$ cat config.mk
export PLATFORM = ihp-sg13g2
export DESIGN_NAME = regfile_ctx_stacker
export DESIGN_NICKNAME = d
export VERILOG_FILES = /design/src/rtl/regfile_ctx_stacker.sv
export SDC_FILE = /design/constraint.sdc
export NUM_CORES = 1
export LEC_CHECK = 0
export ABC_CLOCK_PERIOD_IN_PS = 1200
export BUFFER_PORTS_ARGS = -buffer_cell sg13g2_buf_2
export CAP_MARGIN = 40
export CORE_ASPECT_RATIO = 1.4
export CORE_UTILIZATION = 39
export DETAILED_ROUTE_END_ITERATION = 12
export HOLD_SLACK_MARGIN = 0.08
export PLACE_DENSITY = 0.65
export SLEW_MARGIN = 10
export SYNTH_ARGS = -nofsm -noshare
export SYNTH_HDL_FRONTEND = slang
export SYNTH_SLANG_ARGS = --single-unit
$ cat constraint.sdc
create_clock -name i_clk -period 1.2 [get_ports i_clk]
set_input_delay 0.06 -clock i_clk [delete_from_list [all_inputs] [get_ports i_clk]]
set_output_delay 0.06 -clock i_clk [all_outputs]
set_load 0.1 [all_outputs]
$ cat src/rtl/regfile_ctx_stacker.sv
// Context save/restore engine: pushes A, B, C, IX to a downward-growing
// memory stack and pops them back into the register file in reverse order.
module regfile_ctx_stacker #(
  parameter int                DATA_W   = 8,
  parameter int                ADDR_W   = 8,
  parameter logic [ADDR_W-1:0] SP_RESET = 8'hFF
) (
  input  logic              i_clk,
  input  logic              i_reset,
  input  logic              i_save_req,
  input  logic              i_restore_req,
  input  logic              i_sp_load,
  input  logic [ADDR_W-1:0] i_sp_in,
  output logic              o_busy,
  output logic              o_done,
  output logic              o_ovf,
  output logic              o_unf,
  output logic [ADDR_W-1:0] o_sp_out,
  output logic              o_rf_ra1,
  output logic              o_rf_ra0,
  input  logic [DATA_W-1:0] i_rf_rdata,
  output logic              o_rf_we,
  output logic              o_rf_wa1,
  output logic              o_rf_wa0,
  output logic [DATA_W-1:0] o_rf_wdata,
  output logic [ADDR_W-1:0] o_mem_addr,
  output logic [DATA_W-1:0] o_mem_wdata,
  output logic              o_mem_wr,
  output logic              o_mem_rd,
  input  logic [DATA_W-1:0] i_mem_rdata,
  input  logic              i_mem_ack
);

  typedef enum logic [2:0] {IDLE, SAVE_WR, RST_RD, RST_WB, FIN} state_t;

  // Highest SP from which four pops stay inside the address space.
  localparam logic [ADDR_W-1:0] RST_MAX = {ADDR_W{1'b1}} - ADDR_W'(4);

  state_t            r_state;
  logic [ADDR_W-1:0] r_sp;
  logic [1:0]        r_idx;
  logic [DATA_W-1:0] r_hold;
  logic [1:0]        r_rf_ra;
  logic [1:0]        r_rf_wa;
  logic [ADDR_W-1:0] r_mem_addr;
  logic              r_mem_wr;
  logic              r_mem_rd;
  logic              r_rf_we;
  logic              r_busy;
  logic              r_done;
  logic              r_ovf;
  logic              r_unf;

  always_ff @(posedge i_clk) begin
    if (i_reset) begin
      r_state    <= IDLE;
      r_sp       <= SP_RESET;
      r_idx      <= 2'd0;
      r_hold     <= '0;
      r_rf_ra    <= 2'd0;
      r_rf_wa    <= 2'd0;
      r_mem_addr <= '0;
      r_mem_wr   <= 1'b0;
      r_mem_rd   <= 1'b0;
      r_rf_we    <= 1'b0;
      r_busy     <= 1'b0;
      r_done     <= 1'b0;
      r_ovf      <= 1'b0;
      r_unf      <= 1'b0;
    end else begin
      r_done  <= 1'b0;
      r_ovf   <= 1'b0;
      r_unf   <= 1'b0;
      r_rf_we <= 1'b0;
      case (r_state)
        IDLE: begin
          if (i_save_req) begin
            if (r_sp >= ADDR_W'(3)) begin
              r_state    <= SAVE_WR;
              r_idx      <= 2'd0;
              r_rf_ra    <= 2'd0;
              r_mem_addr <= r_sp;
              r_mem_wr   <= 1'b1;
              r_busy     <= 1'b1;
            end else begin
              r_ovf <= 1'b1;
            end
          end else if (i_restore_req) begin
            if (r_sp <= RST_MAX) begin
              r_state    <= RST_RD;
              r_idx      <= 2'd3;
              r_mem_addr <= r_sp + ADDR_W'(1);
              r_mem_rd   <= 1'b1;
              r_busy     <= 1'b1;
            end else begin
              r_unf <= 1'b1;
            end
          end else if (i_sp_load) begin
            r_sp <= i_sp_in;
          end
        end
        SAVE_WR: begin
          if (i_mem_ack) begin
            r_sp <= r_sp - ADDR_W'(1);
            if (r_idx == 2'd3) begin
              r_state  <= FIN;
              r_mem_wr <= 1'b0;
              r_done   <= 1'b1;
            end else begin
              r_idx      <= r_idx + 2'd1;
              r_rf_ra    <= r_idx + 2'd1;
              r_mem_addr <= r_sp - ADDR_W'(1);
            end
          end
        end
        RST_RD: begin
          if (i_mem_ack) begin
            r_hold   <= i_mem_rdata;
            r_sp     <= r_sp + ADDR_W'(1);
            r_state  <= RST_WB;
            r_mem_rd <= 1'b0;
            r_rf_we  <= 1'b1;
            r_rf_wa  <= r_idx;
          end
        end
        RST_WB: begin
          if (r_idx == 2'd0) begin
            r_state <= FIN;
            r_done  <= 1'b1;
          end else begin
            r_idx      <= r_idx - 2'd1;
            r_state    <= RST_RD;
            r_mem_addr <= r_sp + ADDR_W'(1);
            r_mem_rd   <= 1'b1;
          end
        end
        FIN: begin
          r_state <= IDLE;
          r_busy  <= 1'b0;
        end
        default: r_state <= IDLE;
      endcase
    end
  end

  // Write data comes straight from the register file while a push is pending.
  assign o_mem_wdata = r_mem_wr ? i_rf_rdata : '0;
  assign o_busy      = r_busy;
  assign o_done      = r_done;
  assign o_ovf       = r_ovf;
  assign o_unf       = r_unf;
  assign o_sp_out    = r_sp;
  assign o_rf_ra1    = r_rf_ra[1];
  assign o_rf_ra0    = r_rf_ra[0];
  assign o_rf_we     = r_rf_we;
  assign o_rf_wa1    = r_rf_wa[1];
  assign o_rf_wa0    = r_rf_wa[0];
  assign o_rf_wdata  = r_hold;
  assign o_mem_addr  = r_mem_addr;
  assign o_mem_wr    = r_mem_wr;
  assign o_mem_rd    = r_mem_rd;

endmodule

# Yosys cells after proc, flatten, opt, wreduce, memory -nomap -nowiden

Index checks and enable logic that the tools add are counted.

Equal/unequal tests: 20
Bitwise gates (word level): 4
Mux-type cells: 54
Reduce and logical (&&, ||, !) cells: 18
Magnitude comparators: 2
Add/sub/neg operators: 4

Operators with widths:

| kind                | number |
|---|---|
| $mux 8              | 13 |
| $pmux 8 s3          | 2 |
| $mux 3              | 8 |
| $ne 2x2->1 const B  | 12 |
| $reduce_and 6->1    | 3 |
| $mux 1              | 16 |
| $mux 2              | 8 |
| $pmux 3 s4          | 1 |
| $reduce_and 5->1    | 2 |
| $ne 3x3->1 const B  | 3 |
| $reduce_bool 3->1   | 3 |
| $add 8x1->8 const B | 1 |
| $ge 8x2->1 const B  | 1 |
| $le 8x8->1 const B  | 1 |
| $sub 8x1->8 const B | 1 |
| $reduce_and 7->1    | 1 |
| $eq 3x2->1 const B  | 2 |
| $pmux 1 s2          | 3 |
| $pmux 2 s3          | 1 |
| $not 1->1           | 4 |
| $pmux 2 s2          | 1 |
| $reduce_and 4->1    | 1 |
| $reduce_bool 2->1   | 2 |
| $reduce_or 4->1     | 1 |
| 11 further kinds    | 11 |

Register bits: 40

# Longest topological paths before layout

Gate-level depths: netlist of run 1.

Word-level depth: 5
Depth in mapped cells: 8
Gate-level depth less buffers: 6

# Worst setup path before layout of run 1

Ideal clock, no wire load.

Path kind: flip-flop to flip-flop
Start point: register r_sp[0] (netlist: o_sp_out[0])
End point: register r_mem_addr[3] (netlist: o_mem_addr[3])
Slack: -339 ps
Cell stages (with the launch flop): 8
Setup time: 138 ps
Required time: 1062 ps
Path buffers: 2
Data arrival time: 1401 ps
Clock period less this slack: 1539 ps
Path through: dfrbpq_1 > buf_8 > nand2_2 > and3_2 > a221oi_1 > nand2_2 > buf_4 > a221oi_1

Cells in the longest elaborated chain, start to end: 5
Elaborated cells between the ends (all ways): 14
Classes of those cells: add/sub (2); order compare (2); eq/ne (2); mux (7); reduce/logical (1)

Ends and longest elaborated chain:

| item                     | RTL line | text |
|---|---|---|
| start: declaration       | 40       | `logic [ADDR_W-1:0] r_sp;` |
| start signal: assignment | 99       | `r_sp <= i_sp_in;` |
| start signal: assignment | 104      | `r_sp <= r_sp - ADDR_W'(1);` |
| start signal: assignment | 119      | `r_sp <= r_sp + ADDR_W'(1);` |
| $add 8x1->8              | 92, 133  |  |
| $mux 8                   | 89       | `if (r_sp <= RST_MAX) begin` |
| $mux 8                   | 88       | `end else if (i_restore_req) begin` |
| $mux 8                   | 77       | `if (i_save_req) begin` |
| $pmux 8 s3               | 75       | `case (r_state)` |
| end signal: assignment   | 82       | `r_mem_addr <= r_sp;` |
| end signal: assignment   | 92       | `r_mem_addr <= r_sp + ADDR_W'(1);` |
| end signal: assignment   | 112      | `r_mem_addr <= r_sp - ADDR_W'(1);` |
| end: declaration         | 45       | `logic [ADDR_W-1:0] r_mem_addr;` |

Several ways; a longest one is shown, not always the timed one. The select of a mux whose other input is x is not followed.
A chain may end at the register's enable or synchronous reset.

# Worst setup path after layout of run 1

Start point: register r_state[0]
End point: register r_sp[2] (netlist: o_sp_out[2])

Cells in the longest elaborated chain, start to end: 3
Elaborated cells between the ends (all ways): 11
Classes of those cells: eq/ne (7); mux (1); reduce/logical (3)

Ends and longest elaborated chain:

| item                                                             | RTL line | text |
|---|---|---|
| start: declaration                                               | 39       | `state_t r_state;` |
| start signal: assignment                                         | 56       | `r_state <= IDLE;` |
| start signal: assignment                                         | 79       | `r_state <= SAVE_WR;` |
| start signal: assignment                                         | 90       | `r_state <= RST_RD;` |
| $eq 3x2->1, or another cell as far along                         | 75       |  |
| $ne 2x2->1 (no line) / $reduce_bool 3->1 (equally long branches) | n/a      |  |
| $reduce_and 6->1 (no line)                                       | n/a      |  |

Several ways; a longest one is shown, not always the timed one.

==> results of run 1 <==
cells in the mapped netlist:
cell      instances
a21o_1            5
a21oi_1          40
a221oi_1          8
a22oi_1          11
and2_1           14
and3_1            2
and3_2            1
and4_1            2
buf_1            15
buf_2             2
buf_4             4
buf_8             3
dfrbpq_1         40
inv_1             6
inv_4             1
mux2_1            5
nand2_1          43
nand2_2           3
nand2b_1         14
nand2b_2          1
nand3_1          10
nand3b_1          3
nor2_1           22
nor2_2            3
nor2b_1           6
nor3_1           12
nor4_1            4
nor4_2            2
o21ai_1          21
or2_1             2
or3_1             4
or4_1             1
tiehi             1
xnor2_1           9
xor2_1            3
final timing paths:
path              startpoint           to  slack, ns
hold reg to reg       o_busy       o_busy       0.29
setup / recovery  r_state[0]  o_sp_out[2]      -0.04
setup reg to reg  r_state[0]  o_sp_out[2]      -0.04
hold / removal    i_sp_in[1]  o_sp_out[1]       0.14
what timing repair did:
item / in CTS / in global routing
setup endpoints to repair: 21 / 33
gates cloned: 0 / 0
setup buffers: 2 / 13
endpoints found under the hold margin: 14 / 0
pin swaps: 3 / 19
resized for setup: 4 / 20
hold buffers: 14 / 0
power by group through the flow:
stage / Combinational [mW] / Clock (mW) / Sequential, mW
finish: 3.98 / 0.660 / 2.46
CTS: 3.74 / 0.690 / 2.45
floorplan: 1.95 / 0 / 3.35
global placement: 3.65 / 0 / 2.46
detailed placement: 3.67 / 0 / 2.47
global route: 4.28 / 0.746 / 2.49
tightest hold or removal path: stages:
cell and delay, ns:
buf_2 0.06, a22oi_1 0.08, o21ai_1 0.06, nand2b_1 0.07
state kept, by name, indices dropped and copies added (netlist names):
name / count
o_rf_wdata: 8
o_ovf: 1
r_idx: 2
o_mem_wr: 1
o_rf_we: 1
o_busy: 1
r_rf_ra: 2
r_rf_wa: 2
o_mem_rd: 1
o_sp_out: 8
o_mem_addr: 8
o_done: 1
r_state: 3
o_unf: 1
metrics by stage:
stage | setup slack (ns) | TNS (ns) | hold slack, ns | power [mW] | cells
final | -0.0381 | -0.0559 | 0.138 | 7.10 | 527
after global routing | -0.108 | -1.45 | 0.129 | 7.52 | 527
after CTS | 0.0110 | 0 | 0.122 | 6.88 | 514
after detailed placement | -0.0537 | -0.271 | 0.237 | 6.14 | 482
after global placement | -0.0455 | -0.0831 | 0.231 | 6.11 | 482
after floorplan | -0.139 | -1.29 | 0.159 | 5.30 | 362
cell type report:
cell class | count | area, sq um
flip-flops and latches | 40 | 1980
fillers | 719 | 5240
clock buffers | 16 | 181
inverters | 7 | 45.4
tie cells | 40 | 290
repair buffers | 173 | 1660
multi-input cells | 251 | 2510
layer usage:
| layer | routed length [um] | GRT usage [%] | part of all wire, % | up-vias |
|---|---|---|---|---|
| Metal2 | 6260 | 20.3 | 54 | 1267 |
| Metal5 | 66 | 0 | 0.57 | - |
| Metal1 | - | - | - | 1524 |
| Metal4 | 654 | 0.899 | 5.6 | 6 |
| Metal3 | 4600 | 10.7 | 40 | 96 |
logic make-up (layout without fill, tap and decap cells):
| group | after synthesis | after routing | share of synthesized area (%) |
|---|---|---|---|
| flip-flops | 40 | 40 | 41.5 |
| other | 1 | 40 | 0.154 |
| XOR/XNOR | 12 | 12 | 3.69 |
| AO/OA/AOI/OAI | 85 | 85 | 18.1 |
| buffers and inverters | 31 | 196 | 6.34 |
| AND/OR/NAND/NOR | 149 | 149 | 28.3 |
| multiplexers | 5 | 5 | 1.92 |
==> metrics.md, run 1 <==
| Metric | Value |
|---|---|
| Status | finished with violations |
| Failing checks | negative setup slack |
| Fraction of layout cells with a size suffix above 1 | 24.9% |
| 1st-iter DRT viols | 159 |
| Worst path cell trace | buf_2 -> nor2b_1 -> nand2b_1 -> buf_1 -> mux2_1 -> nand2_1 -> a21oi_1 -> o21ai_1 |
| Top Ports | 73 |
| First-pass GRT wire length | around 18 mm |
| Final core occ | between 50 and 60% |
| Syn_area_per_cell | between 10 and 15 sq um |
| Worst Hold Class | in -> reg |
| Post-route design area | around 0.0067 sq mm |
| Yosys reg bits | 40 |
| Post-route DRC violation count | 0 |
| Max Buffers Root-to-Sink | 2 |
| CP required | 1.30 ns |
| Site Rows | 34 |
| Commonest non-fill, non-tap cell in the layout | buf_2 |
| Initial Util | around 40% |
| Mapped Area | roughly 0.0047 sq mm |
| Final net count | around 550 |
| Logic pwr share | 56.1% |
| CP endpoint kind | register |
| Post-synth top area share | roughly two fifths |
| Top delay family on crit path | simple AND/OR/NAND/NOR gates |
| PwrDens | between 1000 and 1500 mW/mm^2 |
| Skew-Pair Late Insertion Delay | approximately 0.23 ns |
| Final WS setup | -0.0381 ns |
| Kind of critical path | reg -> reg |
| Clock-pin slew on the worst setup and hold paths | ~0.04 ns |
| LEAKAGE | 357 nW |
| Crit path buffers/inverters | 2 |
| Gp weighted congestion | ~0.5 |
| Tap Count | 0 |
| I/O Buffers | 72 |
| Vias | between 2000 and 3000 |
| DIE WIDTH | 128 um |
| Post-Syn Instances | around 320 |
| Vias in the first global route | a little under 3000 |
| Drt wl/cell | around 22 um |
| Share of power burned in registers | roughly a third |
| Worst setup SP type | register |
| DRT antenna net count | 0 |
| Clock network fraction of total power | under 10% |
| Yosys cell types | 35 |
| H-tree Lvls | 3 |
| Overall Global Routing Usage | ~7.7% |
| Area after DPL | between 0.005 and 0.006 sq mm |
| Initial antenna violation count | 0 |
| Core area | roughly 0.012 sq mm |
| Final Hold Viols | 0 |
| Sequential cell area fraction in the yosys report | 41.5% |
| Max-fanout violation count | 0 |
| Tcrit/Tclk final | 103% |
| Max Clk Rate | 808 MHz |
| Max-slew violation count | 0 |
| CTS buffer count | 9 |
| Post-DP HPWL | a little over 9 mm |
| CP max-delay cell | dfrbpq_2 |
| Chip Height | around 170 um |
| Largest net degree at the start of global routing | 9 |
| Setup violations, final | 3 |
| Min Tclk post-route | between 1 and 1.5 ns |
| Area grow syn2layout | 41.3% |
| CTS tree | built |
| Crit path largest cell delay | 0.25 ns |
| Crit path depth | 8 |
| Worst Max-Slew Pin Slew | roughly 0.25 ns |
| Slew headroom | 90.2% |
| Die footprint | 0.0211 sq mm |
| # clock sinks | 40 |
| Hold path cells | 4 |
| Cell chosen for the clock root | buf_4 |
| Total wire length | around 12 mm |
| Diode count | 0 |
| Max Cap Viol | 0 |
| Warnings from Yosys | 1 |
| Synth area leaders | dfrbpq_1, a21oi_1, nand2_1 |
| Worst path arrival time | 1.34 ns |
| DR vias/cell | between 5 and 6 |
| Total gr overflow | 0 |
| Drt pass-1 iters | 4 |
| Cells on worst reg2reg path | 8 |
| Switching power | slightly above 3 mW |
| Clk_skew | 0.00890 ns |
| RSZ-0062 raised after global routing | yes |
| Max VDD drop | 12.2 mV |
| Most frequent cells in the layout | buf_2, buf_1, nand2_1 |
| Area leader, netlist | dfrbpq_1 |
| P_int | 4.07 mW |
| Critical Path Fanout Max | 8 |
| Sw Ratio | between 40 and 50% |
No activity file was read; power rests on OpenSTA's default activity.
==> run 2: changes to the inputs <==
--- a/config.mk
+++ b/config.mk
@@ -6,7 +6,7 @@
 export NUM_CORES = 1
 export LEC_CHECK = 0
 export ABC_CLOCK_PERIOD_IN_PS = 1200
-export BUFFER_PORTS_ARGS = -buffer_cell sg13g2_buf_2
+export BUFFER_PORTS_ARGS = -buffer_cell sg13g2_buf_4
 export CAP_MARGIN = 40
 export CORE_ASPECT_RATIO = 1.4
 export CORE_UTILIZATION = 39
==> run 2 against run 1 <==
Effect of this change: the run still ends with negative setup slack unresolved; critical path depth rose by 1; wire length increased by 1.1%; sequential power hardly changed; first-iteration DRC count rose by 5.7%; total power is 2.7% higher; final area increased by 6.3%; clock-buffer cell count is the same; setup slack worse by 0.011 ns; via count decreased by 1.1%; clock power hardly changed; register-to-register slack hardly changed; critical path type unchanged; critical endpoint is now o_mem_rd; largest cell class unchanged; largest power group unchanged; highest routed layer is now Metal4.
==> metrics.md, run 2 (synthesized netlist as in run 1, its figures left out) <==
| Metric | Value |
|---|---|
| Status | finished with violations |
| Failing checks | negative setup slack |
| Kind of critical path | reg -> reg |
| Area grow syn2layout | 50.1% |
| Total gr overflow | 0 (unchanged) |
| Clock network fraction of total power | 9.1% (-0.2 points) |
| Die footprint | 0.0211 sq mm (unchanged) |
| Worst hold slack | 0.115 ns (-0.0228 ns) |
| Worst Hold Class | in -> reg |
| Post-route design area | 0.00709 sq mm (+6.3%) |
| Final core occ | 59.5% (+3.5 points) |
| Chip Height | 165 um (unchanged) |
| Filler instances | 691 (-3.9%) |
| DR vias/cell | 5.41 (-1.4%) |
| Hold path endpoint | o_mem_rd |
| Post-DP HPWL | 9.46 mm (+2.5%) |
| Hold path cells | 4 (unchanged) |
| CTS tree | built |
| I/O Buffers | 72 (unchanged) |
| Top Ports | 73 (unchanged) |
| Worst R2R End | o_mem_rd |
| Max-fanout violation count | 0 (unchanged) |
| P_int | 4.22 mW (+3.6%) |
| CP required | 1.31 ns (about the same) |
| Skew-Pair Late Insertion Delay | 0.23 ns (about the same) |
| RSZ-0062 raised after global routing | yes |
| Min Tclk post-route | 1.25 ns (+0.0107 ns) |
| Vias in the first global route | 2902 (+0.10%) |
| Sw Ratio | 42.2% (-0.49 points) |
| Area after DPL | 0.00641 sq mm (+7.0%) |
| Setup TNS | -0.0720 ns (-0.0161 ns) |
| Site Rows | 34 (unchanged) |
| Worst path arrival time | 1.36 ns (+0.02 ns) |
| R2r setup slk | -0.05 ns (about the same) |
| Largest net degree at the start of global routing | 9 (unchanged) |
| Final net count | 554 (+0.36%) |
| First-pass GRT wire length | 18.5 mm (+2.6%) |
| Final WS setup | -0.0489 ns (-0.0107 ns) |
| # clock sinks | 40 (unchanged) |
| Worst R2R Start | r_state[0] |
| PwrDens | 1030 mW/mm^2 (-3.3%) |
| Vias | 2862 (-1.1%) |
| Fraction of layout cells with a size suffix above 1 | 25.1% (+0.28 points) |
| Drt pass-1 iters | 4 (unchanged) |
| Cell chosen for the clock root | buf_4 |
| Tcrit/Tclk final | 104% (+0.89 points) |
| Clk_skew | 0.00929 ns (+0.000393 ns) |
| HP Start | i_mem_ack |
| Max Buffers Root-to-Sink | 2 (unchanged) |
| Worst Max-Slew Pin Slew | 0.205 ns (-0.0418 ns) |
| Initial antenna violation count | 0 (unchanged) |
| 1st-iter DRT viols | 168 (+5.7%) |
| Slew headroom | 91.8% (+1.7 points) |
| Most frequent cells in the layout | buf_4, buf_1, nand2_1 |
| Total wire length | 11.7 mm (+1.1%) |
| Clock-pin slew on the worst setup and hold paths | 0.05 ns (about the same) |
| LEAKAGE | 343 nW (-4.0%) |
| Tap Count | 0 (unchanged) |
| DRT antenna net count | 0 (unchanged) |
| Cells on worst reg2reg path | 9 (+1) |
| Max-slew violation count | 0 (unchanged) |
| H-tree Lvls | 3 (unchanged) |
| Diode count | 0 (unchanged) |
| Overall Global Routing Usage | 7.93% (+0.26 points) |
| CTS buffer count | 9 (unchanged) |
| DIE WIDTH | 128 um (unchanged) |
| Initial Util | 39.6% (unchanged) |
| Final Hold Viols | 0 (unchanged) |
| Worst setup SP type | register |
| Max Cap Viol | 0 (unchanged) |
| Logic pwr share | 57.3% (+1.2 points) |
| CP endpoint kind | register |
| Share of power burned in registers | 33.6% (-1.0 points) |
| Max Clk Rate | 801 MHz (-0.86%) |
| Max VDD drop | 10.7 mV (-13%) |
| Post-route DRC violation count | 0 (unchanged) |
| Drt wl/cell | 22.1 um (+0.73%) |
| Critical Path Fanout Max | 6 (-2) |
| Gp weighted congestion | 0.500 (-1.2%) |
| Core area | 0.0119 sq mm (unchanged) |
| Commonest non-fill, non-tap cell in the layout | buf_4 |
| Setup violations, final | 4 (+1) |
| Switching power | 3.08 mW (+1.5%) |
## run 2: worst max-delay path, stage by stage (launching register included)
cell,delay [ns]
dfrbpq_2,0.23
buf_8,0.10
nor2_1,0.04
and2_1,0.11
nor2_2,0.13
buf_1,0.11
o21ai_1,0.08
buf_1,0.10
nor4_1,0.14
nand2b_1,0.10
## run 2: layout make-up
cell class                      instances  area [sq um]  area share, %
Inverter                                7          43.5          0.615
Timing Repair Buffer                  175          2080           29.3
Multi-Input combinational cell        251          2510           35.4
Sequential cell                        40          1980           27.9
Tie cell                               40           290           4.10
Clock buffer                           16           181           2.56
## run 2: per-layer routing
| layer | vias up | global-route usage [%] | share of wire [%] | routed length [um] |
|---|---|---|---|---|
| Metal4 | 0 | 0.135 | 3.9 | 459 |
| Metal5 | - | 0 | 0 | 0 |
| Metal3 | 61 | 11.1 | 41 | 4770 |
| Metal1 | 1529 | - | - | - |
| Metal2 | 1272 | 21.7 | 55 | 6490 |
## run 2: power by group through the flow
stage	Combinational, mW	Sequential, mW	Clock (mW)
2_1_floorplan	1.95	3.35	0
3_3_place_gp	3.90	2.46	0
3_5_place_dp	3.93	2.47	0
4_1_cts	4.04	2.45	0.691
5_1_grt	4.47	2.49	0.752
6_report	4.18	2.45	0.662
## run 2: how the worst max path moves through the flow
| stage | startpoint | endpoint | cells after the start |
|---|---|---|---|
| 5_1_grt | r_state[0] | o_mem_rd | 9 |
| 4_1_cts | r_state[0] | o_mem_addr[7] | 9 |
| 3_3_place_gp | r_state[1] | o_sp_out[6] | 7 |
| 3_5_place_dp | r_state[1] | o_sp_out[6] | 7 |
| 6_report | r_state[0] | o_mem_rd | 9 |
| 2_1_floorplan | o_sp_out[0] | o_mem_addr[3] | 7 |
## run 2: through the flow
step | instances | worst slack [ns] | power, mW
6_report | 529 | -0.0489 | 7.30
2_1_floorplan | 362 | -0.139 | 5.30
3_5_place_dp | 484 | -0.0686 | 6.40
3_3_place_gp | 484 | -0.0484 | 6.36
4_1_cts | 523 | -0.00720 | 7.18
5_1_grt | 529 | -0.121 | 7.71
## run 2: what timing repair did
| item | in CTS | in global routing |
|---|---|---|
| setup buffers | 7 | 5 |
| endpoints found under the setup margin | 27 | 34 |
| resized for setup | 9 | 18 |
| pin swaps | 1 | 15 |
| endpoints found under the hold margin | 13 | 1 |
| hold buffers | 16 | 1 |
==> run 3: changes to the inputs <==
--- a/config.mk
+++ b/config.mk
@@ -10,6 +10,7 @@
 export CAP_MARGIN = 40
 export CORE_ASPECT_RATIO = 1.4
 export CORE_UTILIZATION = 39
+export CTS_BUF_LIST = sg13g2_buf_2 sg13g2_buf_4 sg13g2_buf_8
 export DETAILED_ROUTE_END_ITERATION = 12
 export HOLD_SLACK_MARGIN = 0.08
 export PLACE_DENSITY = 0.65
==> run 3 against run 2 <==
Effect of this change: the run still ends with negative setup slack unresolved; final cell count is 0.19% lower; register-to-register slack barely moved; total power up 0.52%; fmax fell by 0.48%; via count grew 0.94%; final area shrank 0.10%; die area unchanged; largest cell class unchanged; wire length grew 0.46%; clock power up 6.9%; combinational power is essentially flat; first-iteration DRC count grew 4.8%; flip-flop and latch count is the same; highest routed layer is now Metal5.
==> metrics.md, run 3 (synthesized netlist as in run 1, its figures left out) <==
| Metric | Value |
|---|---|
| Failing checks | negative setup slack |
| Die footprint | 0.0211 sq mm (unchanged) |
| Skew-Pair Late Insertion Delay | 0.23 ns (about the same) |
| Max-slew violation count | 0 (unchanged) |
| Commonest non-fill, non-tap cell in the layout | buf_4 |
| Post-DP HPWL | 9.46 mm (unchanged) |
| Drt pass-1 iters | 4 (unchanged) |
| Tcrit/Tclk final | 105% (+0.50 points) |
| Total gr overflow | 0 (unchanged) |
| Worst setup SP type | register |
| Setup violations, final | 5 (+1) |
| Clock-pin slew on the worst setup and hold paths | 0.05 ns (about the same) |
| DR vias/cell | 5.47 (+1.1%) |
| Hold path cells | 3 (-1) |
| Final WS setup | -0.0549 ns (-0.00603 ns) |
| # clock sinks | 40 (unchanged) |
| Initial antenna violation count | 0 (unchanged) |
| Non-filler cells, final | 528 (-0.19%) |
| Total wire length | 11.8 mm (+0.46%) |
| I/O Buffers | 72 (unchanged) |
| Placed cell count | 484 (unchanged) |
| Crit path buffers/inverters | 3 (unchanged) |
| Site Rows | 34 (unchanged) |
| Worst Hold Class | in -> reg |
| Worst R2R End | o_mem_rd |
| Final Hold Viols | 0 (unchanged) |
| Max Cap Viol | 0 (unchanged) |
| Worst Max-Slew Pin Slew | 0.203 ns (-0.00223 ns) |
| Largest net degree at the start of global routing | 9 (unchanged) |
| Fraction of layout cells with a size suffix above 1 | 26.3% (+1.2 points) |
| Cell chosen for the clock root | buf_4 |
| Drt wl/cell | 22.3 um (+0.65%) |
| LEAKAGE | 345 nW (+0.71%) |
| Gp weighted congestion | 0.500 (unchanged) |
| DIE WIDTH | 128 um (unchanged) |
| Top Ports | 73 (unchanged) |
| Most frequent cells in the layout | buf_4, buf_1, nand2_1 |
| Cells on worst reg2reg path | 9 (unchanged) |
| Filler instances | 684 (-1.0%) |
| CTS tree | built |
| Crit path largest cell delay | 0.24 ns (about the same) |
| Worst path cell trace | buf_8 -> nor2_1 -> and2_1 -> nor2_2 -> buf_1 -> o21ai_1 -> buf_1 -> nor4_1 -> nand2b_1 |
| Status | finished with violations |
| R2r setup slk | -0.05 ns (about the same) |
| CP required | 1.31 ns (about the same) |
| RSZ-0062 raised after global routing | yes |
| HP Start | i_sp_in[0] |
| Vias in the first global route | 2894 (-0.28%) |
| DRT antenna net count | 0 (unchanged) |
| CP endpoint kind | register |
| Hold path endpoint | o_sp_out[0] |
| Clk_skew | 0.00944 ns (+0.000148 ns) |
| Area grow syn2layout | 50.0% |
| Post-route DRC violation count | 0 (unchanged) |
| Chip Height | 165 um (unchanged) |
| Vias | 2889 (+0.94%) |
| Max-fanout violation count | 0 (unchanged) |
| PwrDens | 1040 mW/mm^2 (+0.62%) |
| Min Tclk post-route | 1.25 ns (+0.00603 ns) |
| CP max-delay cell | dfrbpq_2 |
| CTS buffer count | 9 (unchanged) |
| Core area | 0.0119 sq mm (unchanged) |
| Tap Count | 0 (unchanged) |
| Top delay family on crit path | simple AND/OR/NAND/NOR gates |
| Max Clk Rate | 797 MHz (-0.48%) |
| Final net count | 553 (-0.18%) |
| Slew headroom | 91.9% (about the same) |
| 1st-iter DRT viols | 176 (+4.8%) |
| Tot Pwr | 7.34 mW (+0.52%) |
| Max Buffers Root-to-Sink | 2 (unchanged) |
| H-tree Lvls | 3 (unchanged) |
| Worst path most repeated cell | buf_1 |
| Critical Path Fanout Max | 6 (unchanged) |
| Diode count | 0 (unchanged) |
| Overall Global Routing Usage | 7.87% (-0.059 points) |
| Initial Util | 39.6% (unchanged) |
| Setup TNS | -0.0730 ns (-0.000957 ns) |
| Worst R2R Start | r_state[0] |
| Kind of critical path | reg -> reg |
| First-pass GRT wire length | 18.4 mm (-0.62%) |
| Worst path arrival time | 1.36 ns (about the same) |
| Max VDD drop | 10.6 mV (-0.95%) |
## run 3: worst max-delay path by stage
stage	slack, ns	cells after the start	start	end
5_1_grt	-0.12	9	r_state[0]	o_mem_rd
2_1_floorplan	-0.14	7	o_sp_out[0]	o_mem_addr[3]
3_3_place_gp	-0.05	7	r_state[1]	o_sp_out[6]
4_1_cts	-0.007	9	r_state[0]	o_mem_addr[7]
3_5_place_dp	-0.07	7	r_state[1]	o_sp_out[6]
6_report	-0.05	9	r_state[0]	o_mem_rd
## run 3: power breakdown
group,switching [mW],internal [mW]
logic,2.55,1.62
registers,0.201,2.25
clock network,0.322,0.386
## run 3: timing repair
| action | in CTS | in global routing |
|---|---|---|
| endpoints found under the hold margin | 13 | 0 |
| resized for setup | 9 | 17 |
| pin swaps | 2 | 15 |
| setup buffers | 7 | 5 |
| endpoints found under the setup margin | 27 | 34 |
| hold buffers | 16 | 0 |
## run 3: cell type report
class                           instances  area (sq um)  area share (%)
Clock buffer                           16           194            2.74
Inverter                                7          43.5           0.615
Multi-Input combinational cell        251          2510            35.4
Sequential cell                        40          1980            28.0
Tie cell                               40           290            4.10
Timing Repair Buffer                  174          2060            29.1
## run 3: per-stage QoR
stage / utilization [%] / worst slack (ns) / instance area [sq um] / hold slack (ns)
2_1_floorplan: - / -0.139 / 5040 / 0.159
3_3_place_gp: 53.9 / -0.0484 / 6410 / 0.230
3_5_place_dp: 53.9 / -0.0686 / 6410 / 0.236
4_1_cts: 58.4 / -0.00657 / 6950 / 0.0847
5_1_grt: 59.4 / -0.123 / 7080 / 0.0802
6_report: 59.4 / -0.0549 / 7080 / 0.0966
## run 3: tightest hold or removal path, cell delays in order
cell and delay [ns]:
buf_4 0.06, nor4_1 0.04, o21ai_1 0.09
## run 3: routing by layer
| metal | wire length [um] | part of all wire, % | global-route usage, % |
|---|---|---|---|
| Metal2 | 6320 | 54 | 21.5 |
| Metal3 | 4780 | 41 | 11.1 |
| Metal4 | 650 | 5.5 | 0.135 |
| Metal5 | 21 | 0.18 | 0 |
